`config.mk`:
```
export PLATFORM = asap7
export DESIGN_NAME = nibble_frame_rx
export DESIGN_NICKNAME = d
export VERILOG_FILES = /design/src/rtl/nibble_frame_rx.sv
export SDC_FILE = /design/constraint.sdc
export NUM_CORES = 1
export LEC_CHECK = 0
export ABC_AREA = 0
export ABC_CLOCK_PERIOD_IN_PS = 170
export BUFFER_PORTS_ARGS = -buffer_cell BUFx3_ASAP7_75t_R
export CAP_MARGIN = 20
export CORE_MARGIN = 1
export CORE_UTILIZATION = 51
export CORNER = BC
export CTS_CLUSTER_DIAMETER = 40
export DETAILED_ROUTE_END_ITERATION = 6
export PLACE_DENSITY_LB_ADDON = 0.08
export SYNTH_ARGS = -nofsm -noshare
export SYNTH_HDL_FRONTEND = slang
export SYNTH_SLANG_ARGS = --single-unit
export TNS_END_PERCENT = 100
```
`constraint.sdc`:
```
# times in ps, capacitances in fF
create_clock -name clk -period 170 [get_ports clk]
set_input_delay 34 -clock clk [delete_from_list [all_inputs] [get_ports clk]]
set_output_delay 34 -clock clk [all_outputs]
set_load 2 [all_outputs]
```
`src/rtl/nibble_frame_rx.sv`:
```
// Receive end of the 32-nibble frame stream: assembles 32 data nibbles into a
// 128-bit frame, checks the optional trailing parity nibble and keeps frame statistics.
module nibble_frame_rx #(
    parameter int PARITY_EN = 1,
    parameter int CNT_W     = 8
) (
    input  logic                        clk,
    input  logic                        rst_n,
    input  logic                        in_valid,
    output logic                        in_ready,
    input  logic [3:0]                  in_data,
    input  logic                        in_last,
    output logic                        frame_valid,
    input  logic                        frame_ready,
    output logic [3:0][2:3][3:0][1:4]   frame_data,
    output logic [1:0]                  frame_err,
    output logic [CNT_W-1:0]            good_cnt,
    output logic [CNT_W-1:0]            err_cnt
);

    typedef enum logic [1:0] {COLLECT, PARITY, DRAIN, HOLD} state_t;

    localparam logic [1:0] ERR_OK    = 2'b00;
    localparam logic [1:0] ERR_PAR   = 2'b01;
    localparam logic [1:0] ERR_FRAME = 2'b10;

    state_t       state;
    logic [4:0]   k;
    logic [3:0]   parity;
    logic [127:0] data_q;
    logic         accept;
    logic         enter_hold;
    logic [1:0]   hold_err;

    assign in_ready    = (state != HOLD);
    assign frame_valid = (state == HOLD);
    assign accept      = in_valid && in_ready;
    // Flat storage: nibble k lands at bits [127-4k -: 4]; the packed view
    // makes element index 1 of each nibble its MSB.
    assign frame_data  = data_q;

    // Decode of the terminating nibble: whether this edge enters HOLD, and
    // with which error code. Shared by the FSM and the statistics counters.
    always_comb begin
        enter_hold = 1'b0;
        hold_err   = ERR_FRAME;
        if (accept && in_last) begin
            case (state)
                COLLECT: begin
                    enter_hold = 1'b1;
                    hold_err   = (k == 5'd31 && PARITY_EN == 0) ? ERR_OK : ERR_FRAME;
                end
                PARITY: begin
                    enter_hold = 1'b1;
                    hold_err   = (in_data == parity) ? ERR_OK : ERR_PAR;
                end
                DRAIN: begin
                    enter_hold = 1'b1;
                    hold_err   = ERR_FRAME;
                end
                default: ;
            endcase
        end
    end

    // NOTE: all state below uses non-blocking assignments so every register
    // samples pre-edge values; blocking here would chain updates within one edge.
    always_ff @(posedge clk or negedge rst_n) begin
        if (!rst_n) begin
            state     <= COLLECT;
            k         <= '0;
            parity    <= '0;
            data_q    <= '0;
            frame_err <= ERR_OK;
            good_cnt  <= '0;
            err_cnt   <= '0;
        end else begin
            if (enter_hold) begin
                state     <= HOLD;
                frame_err <= hold_err;
                if (hold_err == ERR_OK) begin
                    if (good_cnt != '1) good_cnt <= good_cnt + CNT_W'(1);
                end else begin
                    if (err_cnt != '1) err_cnt <= err_cnt + CNT_W'(1);
                end
            end

            case (state)
                COLLECT: begin
                    if (accept) begin
                        data_q[7'd127 - {k, 2'b00} -: 4] <= in_data;
                        parity <= parity ^ in_data;
                        k      <= k + 5'd1;
                        if (!in_last && k == 5'd31)
                            state <= (PARITY_EN != 0) ? PARITY : DRAIN;
                    end
                end
                PARITY: begin
                    if (accept && !in_last) state <= DRAIN;
                end
                DRAIN: ;
                HOLD: begin
                    // Release clears the frame so the next one starts from zeros.
                    if (frame_ready) begin
                        state     <= COLLECT;
                        data_q    <= '0;
                        parity    <= '0;
                        k         <= '0;
                        frame_err <= ERR_OK;
                    end
                end
                default: state <= COLLECT;
            endcase
        end
    end

endmodule

```
======== Word level (Yosys, flattened, before mapping) ========
Index checks and enable logic that the tools add are counted.
storage, ports and cells
  register bits after elaboration ......... 157
  latch bits .............................. 0
  bits in writable memories ............... 0
  bits in read-only memories .............. 0
  input bits .............................. 9
  memories kept ........................... 0
cells by class
  add/subtract/negate cells ............... 5
  multipliers ............................. 0
  divide/modulo/power cells ............... 0
  order comparisons ....................... 0
  equality and inequality tests ........... 10
  shift-type cells ........................ 2
  mux-type cells .......................... 24
  bitwise logic cells ..................... 2
  reduce and logical (&&, ||, !) cells .... 12
operator list
  kind                                                                      number
  128-bit 2-to-1 mux                                                        2
  128-bit one-hot mux with 2 select lines                                   1
  4-bit by 9-bit variable shift with 131-bit output (first input constant)  1
  4-bit by 9-bit indexed part select with 131-bit output                    1
  128-bit bitwise mux                                                       1
  2-bit 2-to-1 mux                                                          10
  8-bit by 1-bit adder with 8-bit output (second input constant)            2
  8-bit != test (second input constant)                                     2
  5-bit 2-to-1 mux                                                          2
  5-bit one-hot mux with 2 select lines                                     1
  7-bit negation with 9-bit output                                          1
  3-bit AND reduction                                                       3
  4-bit 2-to-1 mux                                                          2
  4-bit one-hot mux with 2 select lines                                     1
  7-bit subtractor (first input constant)                                   1
  2-bit one-hot mux with 3 select lines                                     1
  5-bit by 1-bit adder with 5-bit output (second input constant)            1
  5-bit == test (second input constant)                                     1
  2-bit == test (second input constant)                                     2
  4-bit == test                                                             1
  1-bit logical AND                                                         4
  2-bit zero test                                                           2
  2-bit != test (second input constant)                                     2
  4-bit XOR                                                                 1
  other kinds (7)                                                           9

======== Logic depth before layout (Yosys ltp) ========
Gate-level depths: netlist of the first run.
  depth after elaboration ................. 8
  gate-level depth with buffers ........... 8

======== Worst setup path after synthesis of the first run ========
No wires, ideal clock.
  path type ............................... reg2reg
  start ................................... register good_cnt[0]
  end ..................................... register good_cnt[3]
  setup time .............................. 15.3 ps
  arrival ................................. 173.9 ps
  setup slack ............................. -19.2 ps
  stages on the path, launching flop included .. 6
  clock period less this slack ............ 189.2 ps
  path through ............................ DFFASRHQNx1 > OR5x1 > OR2x2 > NOR3x1 > OR5x1 > XNOR2x1
between the ends
  word-level cells in the longest chain between the ends .. 2
RTL lines
  element                                                                         RTL line  RTL
  start, declared                                                                 17        output logic [CNT_W-1:0] good_cnt,
  start signal, assigned                                                          82        if (good_cnt != '1) good_cnt <= good_cnt + CNT_W'(1);
  branches (longest 2 deep; another with 8-bit by 1-bit adder with 8-bit output)  --
Several ways; the timed one is not identified.
A chain may end at the register's enable or synchronous reset.

======== Final worst setup path of the first run ========
  start ................................... register state[0]
  end ..................................... output port frame_valid
between the ends
  word-level cells in the longest chain between the ends .. 1
RTL lines
  element                 RTL line  RTL
  start, declared         27        state_t state;
  start signal, assigned  95        state <= (PARITY_EN != 0) ? PARITY : DRAIN;
  2-bit == test           36        assign frame_valid = (state == HOLD);
  end, declared           13        output logic frame_valid,
Every way passes these cells.

==> flow_summary_export.csv, run 1 <==
group,metric,value,unit
critical_path,crit_type,"reg -> out",
cells_and_area,fillers,942,
power_and_ir_drop,p_per_area,48600,nW/um2
power_and_ir_drop,switchingPower,2.90,mW
yosys,syn_area,109,um2
drt,drt-m2-wl,903,um
cells_and_area,num_antenna_cells,0,
cells_and_area,multi_input_area,38.3,um2
cells_and_area,finish.instance_area,164,um2
placed_design,finalWeightedCongestion,0.572,
yosys,post-synth-top-count-cell,"DFFASRHQNx1",
grt,track_usage,11.5,%
power_and_ir_drop,p_seq_share,29.3,%
yosys,ys_seq_area_share,54.6,%
critical_path,critPathMaxFanout,2,
timing,final.setup.tns,-3637,ps
yosys,syn_inst,668,
critical_path,worst-path-buf-inv,4,
yosys,synth-async-reset-ratio,100,%
clock_tree,cts_made_buffers,17,
placed_design,placed_area,140,um2
power_and_ir_drop,cellLeakagePower,102,nW
die,core,209,um2
critical_path,worstSetupEndpointType,"output port",
cells_and_area,register_area,59.5,um2
power_and_ir_drop,p_clk_share,15.9,%
cells_and_area,area.growth.synth_to_final,50.8,%
drt,wl_per_cell,2.04,um
timing,worst_pin_slew,75.5,ps
cells_and_area,drive_gt1_share,43.2,%
timing,fin_crit_sh,124,%
clock_tree,htree_num_levels,4,
die,rows,53,
run_status,violations,"setup timing",
critical_path,path_cells,"BUFx3 -> NOR2x2 -> BUFx6f -> BUFx6f -> BUFx6f",
yosys,ys_seq_elements,157,
die,dieArea,276,um2
die,die_h,16.6,um
yosys,synth_cell_types,39,
run_status,status,"complete, but fails checks",
timing,finalCriticalPeriod,210,ps
drt,wl,2780,um
critical_path,cp-start-kind,"flip-flop",
placed_design,hpwl,1870,um
critical_path,cpMostUsedCell,"BUFx6f",
timing,worst_slew_margin_rel,76.4,%
yosys,synth_area_leaders,"DFFASRHQNx1 (55%), OAI22x1 (17%), INVx1 (6.3%)",
clock_tree,clk_pin_slew_worst_paths,13,ps
timing,fmax,4760,MHz
grt,grt_max_degree,33,
drt,route.m4.wl,343,um
cells_and_area,finalNonFillerCells,1364,
cells_and_area,final_nets,1255,
clock_tree,clockRootBuffer,"BUFx4",
drt,num_vias,8868,
timing,setup_viol,169,
critical_path,reg2reg_depth,9,
die,start_util,52.3,%
drt,drt-vias-per-instance,6.50,
timing,rsz0062_at_grt,"yes",
clock_tree,tritoncts,"built",
drt,route.m3.wl,1450,um
drt,drt_iter0_markers,178,
hold_path,hp-class,"in -> async",
drt,drc,0,
power_and_ir_drop,ir_drop,12.9,mV
grt,grt_pass1_vias,7728,
drt,drtPass1Iterations,4,
yosys,synth_warnings,1,
placed_design,io_buffers,156,
drt,postRouteAntennaNets,0,
critical_path,crit_required,136,ps
clock_tree,clock_path_buffers,2,
critical_path,cp.depth,5,
critical_path,cpMaxStageDelayCell,"DFFASRHQNx1",
die,fp.dieW,16.6,um
clock_tree,clkLatencyLatePin,63,ps
critical_path,critPathArrivalTime,176,ps
grt,grt_pass1_wl,4090,um
yosys,syn_avg_cell_area,0.163,um2
timing,maxSlewViolCount,0,
yosys,synth_flop_cell,"DFFASRHQNx1",
critical_path,cpPeakStageDelay,44,ps
yosys,ys_top_cells_by_count,"DFFASRHQNx1 (157), INVx1 (156), OAI22x1 (128)",
yosys,netlist.area_leader.share,54.6,%
placed_design,placed_cells,1149,
power_and_ir_drop,switching_share,36.3,%
timing,finalHoldViolations,0,
die,num_io_pins,157,
critical_path,critPathTopFamily,"buffers and inverters",
grt,grt-ovfl-total,0,
yosys,synth_top_cell_by_area,"DFFASRHQNx1",
placed_design,dp_slack,-16.7,ps
power_and_ir_drop,comb_power_share,54.8,%
job,maxCapViolCount,0,
timing,fin_worst_skew,4.32,ps
timing,setup_slack,-40.3,ps
power_and_ir_drop,internal-power,5.09,mW
clock_tree,clock_sinks,157,
timing,hold-worst-slack,1.37,ps
-- per-layer routing --
metal  up-vias  track usage, %  part of all wire (%)
M1        3204               -                     -
M2        4830            26.6                    32
M3         734            23.9                    52
M4         100            2.90                    12
M5           0            2.83                   2.9
M6           0               0                     0
M7           -               0                     0
-- registers in the layout, indices dropped and copies added, names as in the netlist --
signal and count:
frame_err 2, good_cnt 8, state 2, err_cnt 8
frame_data 128, k 5, parity 4
-- layout by cell type (no fill, tap or decap), types with 2 or more instances in the layout --
cell	Yosys	routed
AND2x2	6	5
AND2x4	1	2
AND3x1	7	7
AND4x1	6	5
AND4x2	1	2
AO21x1	8	7
AO21x2	1	2
AOI21x1	39	39
BUFx10	1	16
BUFx12	0	3
BUFx12f	5	7
BUFx2	28	10
BUFx3	9	366
BUFx6f	1	68
DFFASRHQNx1	157	157
INVx1	156	144
INVx2	3	13
INVx3	1	5
INVx4	0	3
INVx5	0	3
NAND2x1	27	23
NAND2x2	2	7
NOR2x1	4	3
NOR2x2	1	2
OA211x2	4	4
OA21x2	8	8
OAI21x1	7	7
OAI22x1	128	128
OR2x2	5	5
OR3x1	17	17
OR4x1	9	9
OR5x1	5	5
TIEHIx1	1	157
XNOR2x2	8	8
XOR2x1	4	4
-- cell families after synthesis --
family / share of synthesized area [%]
other: 0.0401
DFF: 54.6
and+or+nand+nor: 8.19
AOI/OAI and AO/OA: 24.4
xor gates and xnor gates: 1.98
buffers and inverters: 10.8
-- tightest hold or removal path: stages --
cell and delay (ps):
BUFx2 10, BUFx3 19, BUFx3 22
-- power by group through the flow --
stage	clock (mW)	combinational, mW	sequential [mW]
2_1_floorplan	0	1.94	2.44
3_3_place_gp	0	3.14	2.48
3_5_place_dp	0	3.17	2.49
4_1_cts	1.28	3.59	2.44
5_1_grt	1.32	4.53	2.37
6_report	1.27	4.38	2.34
-- final timing paths --
path | slack (ps) | end | startpoint
setup / recovery | -40 | frame_valid | state[0]
hold / removal | 1 | frame_data[9] | rst_n
setup reg to reg | -37 | err_cnt[3] | state[0]
hold reg to reg | 39 | frame_data[114] | frame_data[114]
max in group asynchronous | 135 | frame_data[49] | rst_n
min in group clk | 4 | frame_err[0] | frame_ready
-- metrics by stage --
| step | utilization, % | total power [mW] |
|---|---|---|
| global route | 78.8 | 8.22 |
| CTS | 72.8 | 7.31 |
| detailed placement | 67.1 | 5.65 |
| global placement | 67.1 | 5.61 |
| finish | 78.8 | 7.99 |
| floorplan | - | 4.37 |
-- layout make-up --
| type | instances | share of cell area, % |
|---|---|---|
| clock inverter | 8 | 0.417 |
| tie | 157 | 4.18 |
| tap | 106 | 1.88 |
| clock buffer | 23 | 2.61 |
| timing repair buffer | 448 | 26.9 |
| sequential | 157 | 36.2 |
| inverter | 160 | 4.44 |
| multi-input combinational | 305 | 23.3 |
-- timing repair --
action,CTS,global route
endpoints found under the setup margin,179,296
hold endpoints to repair,19,0
hold buffers,7,0
gates resized for setup,59,36
pin swaps,13,23
cloned,5,6
setup buffers,42,127
(Power assumes the default switching activity.)
==> run 2: changes to the inputs <==
- ABC_AREA: 0 -> 1
- CORE_UTILIZATION: 51 -> 52
==> run 2 against run 1 <==
Net effect: the run still ends with setup timing unresolved; clock skew grew 0.19 ps; register-to-register slack improved by 7 ps; global-route usage is 0.32 points lower; largest power group unchanged.
==> flow_summary_export.csv, run 2 <==
group,metric,value,unit
run_status,status,"complete, but fails checks",
run_status,violations,"setup timing",
critical_path,worstSetupEndpointType,"output port",
drt,num_vias,9350,
yosys,ys_top_cells_by_count,"INVx1 (178), DFFASRHQNx1 (157), OAI21x1 (152)",
critical_path,crit_required,136,ps
cells_and_area,area.growth.synth_to_final,47.6,%
cells_and_area,drive_gt1_share,39.4,%
drt,drt_iter0_markers,133,
drt,route.m3.wl,1390,um
cells_and_area,final_nets,1412,
critical_path,critPathMaxFanout,3,
clock_tree,clockRootBuffer,"BUFx4",
critical_path,crit_type,"reg -> out",
clock_tree,clock_path_buffers,2,
power_and_ir_drop,cellLeakagePower,107,nW
critical_path,r2r-end,"frame_data[91]",
timing,worst_pin_slew,69.0,ps
grt,track_usage,11.1,%
clock_tree,tritoncts,"built",
grt,grt-ovfl-total,0,
yosys,post-synth-top-count-cell,"INVx1",
critical_path,critPathTopFamily,"flip-flops",
timing,maxSlewViolCount,0,
cells_and_area,fillers,1103,
yosys,synth_cell_types,34,
critical_path,critPathArrivalTime,167,ps
yosys,synth-async-reset-ratio,100,%
hold_path,worstHoldEndpoint,"parity[0]",
timing,worst_slew_margin_rel,78.4,%
clock_tree,htree_num_levels,4,
drt,postRouteAntennaNets,0,
job,maxCapViolCount,0,
cells_and_area,final_common_cell,"BUFx3",
hold_path,worstHoldStart,"in_data[0]",
die,rows,55,
critical_path,cpPeakStageDelay,50,ps
power_and_ir_drop,p_per_area,47600,nW/um2
timing,finalCriticalPeriod,201,ps
critical_path,worst-path-buf-inv,3,
power_and_ir_drop,total_power,8.29,mW
hold_path,hp-class,"in -> reg",
critical_path,cpMaxStageDelayCell,"DFFASRHQNx1",
critical_path,path_cells,"NOR2x2 -> BUFx6f -> BUFx6f -> BUFx6f",
cells_and_area,finalNonFillerCells,1525,
die,start_util,52.9,%
die,num_io_pins,157,
drt,wl,2740,um
timing,finalHoldViolations,0,
placed_design,hpwl,1910,um
timing,setup_viol,167,
placed_design,placed_cells,1306,
cells_and_area,most-common-layout-cells,"BUFx3 (391), INVx1 (161), DFFASRHQNx1 (157), TIEHIx1 (157), OAI21x1 (152)",
placed_design,finalWeightedCongestion,0.550,
power_and_ir_drop,ir_drop,14.0,mV
yosys,synth_flop_cell,"DFFASRHQNx1",
die,die_h,17.1,um
die,core,223,um2
critical_path,r2r_slack,-30,ps
timing,fin_worst_skew,4.51,ps
yosys,netlist.area_leader.share,50.5,%
grt,grt_max_degree,36,
clock_tree,clock_sinks,157,
critical_path,cpMostUsedCell,"BUFx6f",
yosys,syn_area,118,um2
timing,fmax,4980,MHz
cells_and_area,utilization,78.1,%
die,dieArea,291,um2
drt,drc,0,
grt,grt_pass1_wl,4140,um
drt,wl_per_cell,1.79,um
cells_and_area,num_antenna_cells,0,
critical_path,reg2reg_depth,8,
placed_design,dp_slack,-10.4,ps
die,fp.dieW,17.1,um
yosys,synth_warnings,1,
drt,route.m4.wl,281,um
placed_design,io_buffers,156,
timing,fin_crit_sh,118,%
yosys,synth_top_cell_by_area,"DFFASRHQNx1",
critical_path,cp.depth,4,
drt,drt-m2-wl,968,um
clock_tree,clkLatencyLatePin,64,ps
grt,grt_pass1_vias,8276,
timing,setup_slack,-31.0,ps
cells_and_area,largest_reg_flops,128,
clock_tree,cts_made_buffers,17,
critical_path,rr_startpoint,"state[1]",
critical_path,cp-start-kind,"flip-flop",
yosys,ys_seq_elements,157,
yosys,syn_inst,815,
drt,drtPass1Iterations,4,
yosys,ys_seq_area_share,50.5,%
yosys,syn_avg_cell_area,0.145,um2
timing,rsz0062_at_grt,"yes",
drt,drt-vias-per-instance,6.13,
yosys,synth_area_leaders,"DFFASRHQNx1 (50%), OAI21x1 (15%), NAND2x1 (10%)",
hold_path,hold_depth,4,
clock_tree,clk_pin_slew_worst_paths,14,ps
run 2: cell types whose count changed in the layout (fill, tap and decap cells not counted), moves of 10 or more:
cell,change
AND5x1,+10
AOI21x1,-12
BUFx3,+25
BUFx6f,-29
INVx1,+17
NAND2x1,+112
NOR2x1,+13
OAI21x1,+145
OAI22x1,-124
OR3x1,-17
XOR2x2,+14
run 2: worst max path at each step:
stage	start	endpoint	slack (ps)
after global routing	state[1]	frame_valid	-36
after detailed placement	state[0]	good_cnt[0]	-10
after global placement	state[0]	good_cnt[0]	-9
after CTS	state[1]	frame_valid	-32
final	state[1]	frame_valid	-31
after floorplan	state[0]	frame_data[64]	-21
run 2: final cells by class:
type	instances	area, um2	share of cell area [%]
Multi-Input combinational cell	438	47.8	27.5
Clock inverter	12	1.87	1.07
Timing Repair inverter	1	0.117	0.0670
Tie cell	157	6.87	3.95
Tap cell	110	3.21	1.84
Clock buffer	19	3.78	2.17
Inverter	185	8.62	4.95
Timing Repair Buffer	446	42.3	24.3
Sequential cell	157	59.5	34.2
run 2: kinds of logic (layout without fill, tap and decap cells):
family                 after synthesis  count (layout)  synth area share (%)
buffers and inverters              220             663                  9.80
XOR/XNOR                            20              20                  2.72
AO/OA/AOI/OAI                      208             208                  20.5
flip-flops                         157             157                  50.5
AND/OR/NAND/NOR                    209             210                  16.5
other                                1             157                0.0371
run 2: timing repair:
item,CTS,global route
pin swaps,8,16
gates resized for setup,45,19
setup endpoints to repair,185,299
cloned,3,1
hold buffers,7,1
setup buffers,49,127
hold endpoints to repair,19,1
run 2: layer usage:
metal	track usage [%]	part of all wire (%)
M7	0	0
M6	0	0
M5	3.18	3.5
M4	2.88	10
M3	22.4	51
M2	26.3	35
run 2: worst reg2reg max path: cells and delay by family, from the launching register on:
family / cells / stage delay [ps]
simple gates: 3 / 55
buf+inv: 3 / 52
flops: 1 / 50
compound gates: 2 / 28
run 2: where the power goes:
| group | switching, mW | internal (mW) |
|---|---|---|
| sequential | 0.401 | 2.04 |
| combinational | 2.10 | 2.46 |
| clock | 0.612 | 0.675 |
| total | 3.11 | 5.18 |
run 2: through the flow:
| step | hold WS, ps | instance area, um2 | setup TNS [ps] |
|---|---|---|---|
| after detailed placement | 38.0 | 149 | -771 |
| after global placement | 37.7 | 149 | -556 |
| after floorplan | 17.1 | 125 | -1921 |
| after global routing | 6.09 | 174 | -4407 |
| after CTS | 0.830 | 162 | -2988 |
| final | 6.96 | 174 | -3685 |
==> run 3: changes to the inputs <==
--- a/config.mk
+++ b/config.mk
@@ -16,3 +16,3 @@
 export DETAILED_ROUTE_END_ITERATION = 6
-export PLACE_DENSITY_LB_ADDON = 0.08
+export PLACE_DENSITY_LB_ADDON = 0.15
 export SYNTH_ARGS = -nofsm -noshare
--- a/constraint.sdc
+++ b/constraint.sdc
@@ -4,2 +4,2 @@
 set_output_delay 34 -clock clk [all_outputs]
-set_load 2 [all_outputs]
+set_load 5 [all_outputs]
==> run 3 against run 2 <==
Net effect: the flow still finishes with violations (setup timing); core utilization rose by 3.5 points; largest cell class unchanged; die area unchanged; sequential power about the same; combinational power is 21% higher; clock power about the same; register-to-register slack improved by 2 ps; cell count up 2.3%; highest routed layer unchanged; cell area is 4.5% higher; setup slack worse by 8.4 ps; fmax decreased by 4.0%; total power increased by 11%.
==> flow_summary_export.csv, run 3 (same netlist as run 2, synthesis figures left out) <==
group,metric,value,unit
grt,grt_pass1_wl,4510,um
clock_tree,cts_made_buffers,17,
cells_and_area,num_antenna_cells,0,
timing,fin_worst_skew,4.37,ps
drt,drt_iter0_markers,134,
timing,setup_viol,184,
clock_tree,tritoncts,"built",
cells_and_area,final_common_cell,"BUFx3",
drt,drt-m2-wl,967,um
critical_path,worst-path-buf-inv,4,
die,rows,55,
clock_tree,htree_num_levels,4,
critical_path,rr_startpoint,"state[0]",
critical_path,critPathArrivalTime,175,ps
timing,fin_crit_sh,123,%
drt,drt-vias-per-instance,6.27,
clock_tree,clk_pin_slew_worst_paths,14,ps
timing,finalHoldViolations,0,
cells_and_area,most-common-layout-cells,"BUFx3 (401), INVx1 (157), DFFASRHQNx1 (157), TIEHIx1 (157), OAI21x1 (152)",
drt,wl_per_cell,1.91,um
cells_and_area,largest_reg_flops,128,
grt,grt_max_degree,27,
die,fp.dieW,17.1,um
die,start_util,52.9,%
critical_path,crit_start,"state[1]",
critical_path,cp-start-kind,"flip-flop",
timing,worst_slew_margin_rel,69.5,%
run_status,violations,"setup timing",
timing,worst_pin_slew,97.6,ps
timing,setup_slack,-39.4,ps
cells_and_area,finish.instance_area,182,um2
cells_and_area,drive_gt1_share,43.7,%
critical_path,critPathMaxFanout,4,
drt,route.m3.wl,1570,um
critical_path,crit_required,136,ps
clock_tree,clock_path_buffers,2,
die,dieArea,291,um2
timing,finalCriticalPeriod,209,ps
timing,rsz0062_at_grt,"yes",
timing,maxSlewViolCount,0,
placed_design,placed_area,150,um2
grt,grt-ovfl-total,0,
critical_path,path_cells,"BUFx3 -> NOR2x2 -> INVx4 -> BUFx6f -> BUFx6f",
cells_and_area,final_nets,1446,
critical_path,cpMaxStageDelayCell,"DFFASRHQNx1",
drt,num_vias,9782,
drt,drc,0,
drt,route.m4.wl,354,um
critical_path,cpPeakStageDelay,43,ps
drt,drtPass1Iterations,3,
placed_design,dp_slack,-11.5,ps
power_and_ir_drop,ir_drop,17.0,mV
clock_tree,clockRootBuffer,"BUFx4",
placed_design,finalWeightedCongestion,0.558,
clock_tree,clock_sinks,157,
die,num_io_pins,157,
run_status,status,"complete, but fails checks",
critical_path,crit_type,"reg -> out",
power_and_ir_drop,cellLeakagePower,118,nW
critical_path,r2r_slack,-29,ps
grt,grt_pass1_vias,8955,
critical_path,r2r-end,"frame_data[108]",
drt,wl,2990,um
critical_path,reg2reg_depth,8,
critical_path,critPathTopFamily,"buffers and inverters",
job,maxCapViolCount,0,
critical_path,cpMostUsedCell,"BUFx6f",
drt,postRouteAntennaNets,0,
clock_tree,clkLatencyLatePin,63,ps
grt,track_usage,12.2,%
timing,fmax,4780,MHz
critical_path,worstSetupEndpointType,"output port",
placed_design,hpwl,1940,um
power_and_ir_drop,p_per_area,50800,nW/um2
die,core,223,um2
hold_path,hp-class,"in -> async",
placed_design,io_buffers,156,
die,die_h,17.1,um
cells_and_area,area.growth.synth_to_final,54.2,%
run 3: cell types whose count changed in the layout (fill, tap and decap cells not counted), moves of 4 or more:
cell,delta
NAND2x1,-34
BUFx6f,+17
INVx1,-4
BUFx3,+10
BUFx12f,+7
INVx3,+4
NAND2x2,+34
run 3: layout make-up:
class	instances	area [um2]
Sequential cell	157	59.5
Multi-Input combinational cell	438	50.0
Timing Repair Buffer	480	47.5
Fill cell	985	41.1
Inverter	185	8.75
Tie cell	157	6.87
Clock buffer	20	3.85
Tap cell	110	3.21
Clock inverter	12	2.06
Timing Repair inverter	1	0.102
run 3: power breakdown:
part | leakage (nW) | total [mW] | switching (mW) | internal, mW
clock network | 4.60 | 1.30 | 0.620 | 0.682
registers | 16.4 | 2.44 | 0.394 | 2.04
logic | 96.5 | 5.51 | 2.86 | 2.65
run 3: worst max path at each step:
stage                           end  cells past startpoint
floorplan           frame_data[112]                      9
global placement         err_cnt[2]                      7
detailed placement       err_cnt[2]                      7
CTS                        in_ready                      5
global route               in_ready                      5
finish                     in_ready                      5
run 3: worst register-to-register path, stage by stage, from the launching register on:
cell	delay (ps)
DFFASRHQNx1	50
BUFx3	20
AND3x1	14
BUFx6f	16
INVx6	8
AND2x4	23
BUFx6f	23
AOI21x1	17
OAI21x1	13
run 3: timing repair:
action,4_1_cts,5_1_grt
endpoints found under the setup margin,293,302
hold endpoints to repair,30,0
pin swaps,23,21
setup buffers,157,49
cloned,6,2
hold buffers,7,0
resized for setup,101,59
run 3: routing by layer:
layer	vias to the layer above	GRT usage [%]	share of wire (%)
M1	3632	-	-
M2	5358	27.6	32
M3	692	25.8	53
M4	100	3.34	12
M5	0	2.61	3.0
M6	0	0	0
M7	-	0	0
run 3: metrics by stage:
stage	hold slack [ps]	cells	util, %	TNS, ps	total power [mW]
floorplan	17.1	971	-	-1795	5.18
global placement	37.7	1307	67.3	-542	6.58
detailed placement	38.0	1307	67.3	-705	6.61
CTS	2.22	1509	78.0	-2728	8.89
global route	3.13	1560	81.6	-4412	9.49
finish	3.91	1560	81.6	-3498	9.24
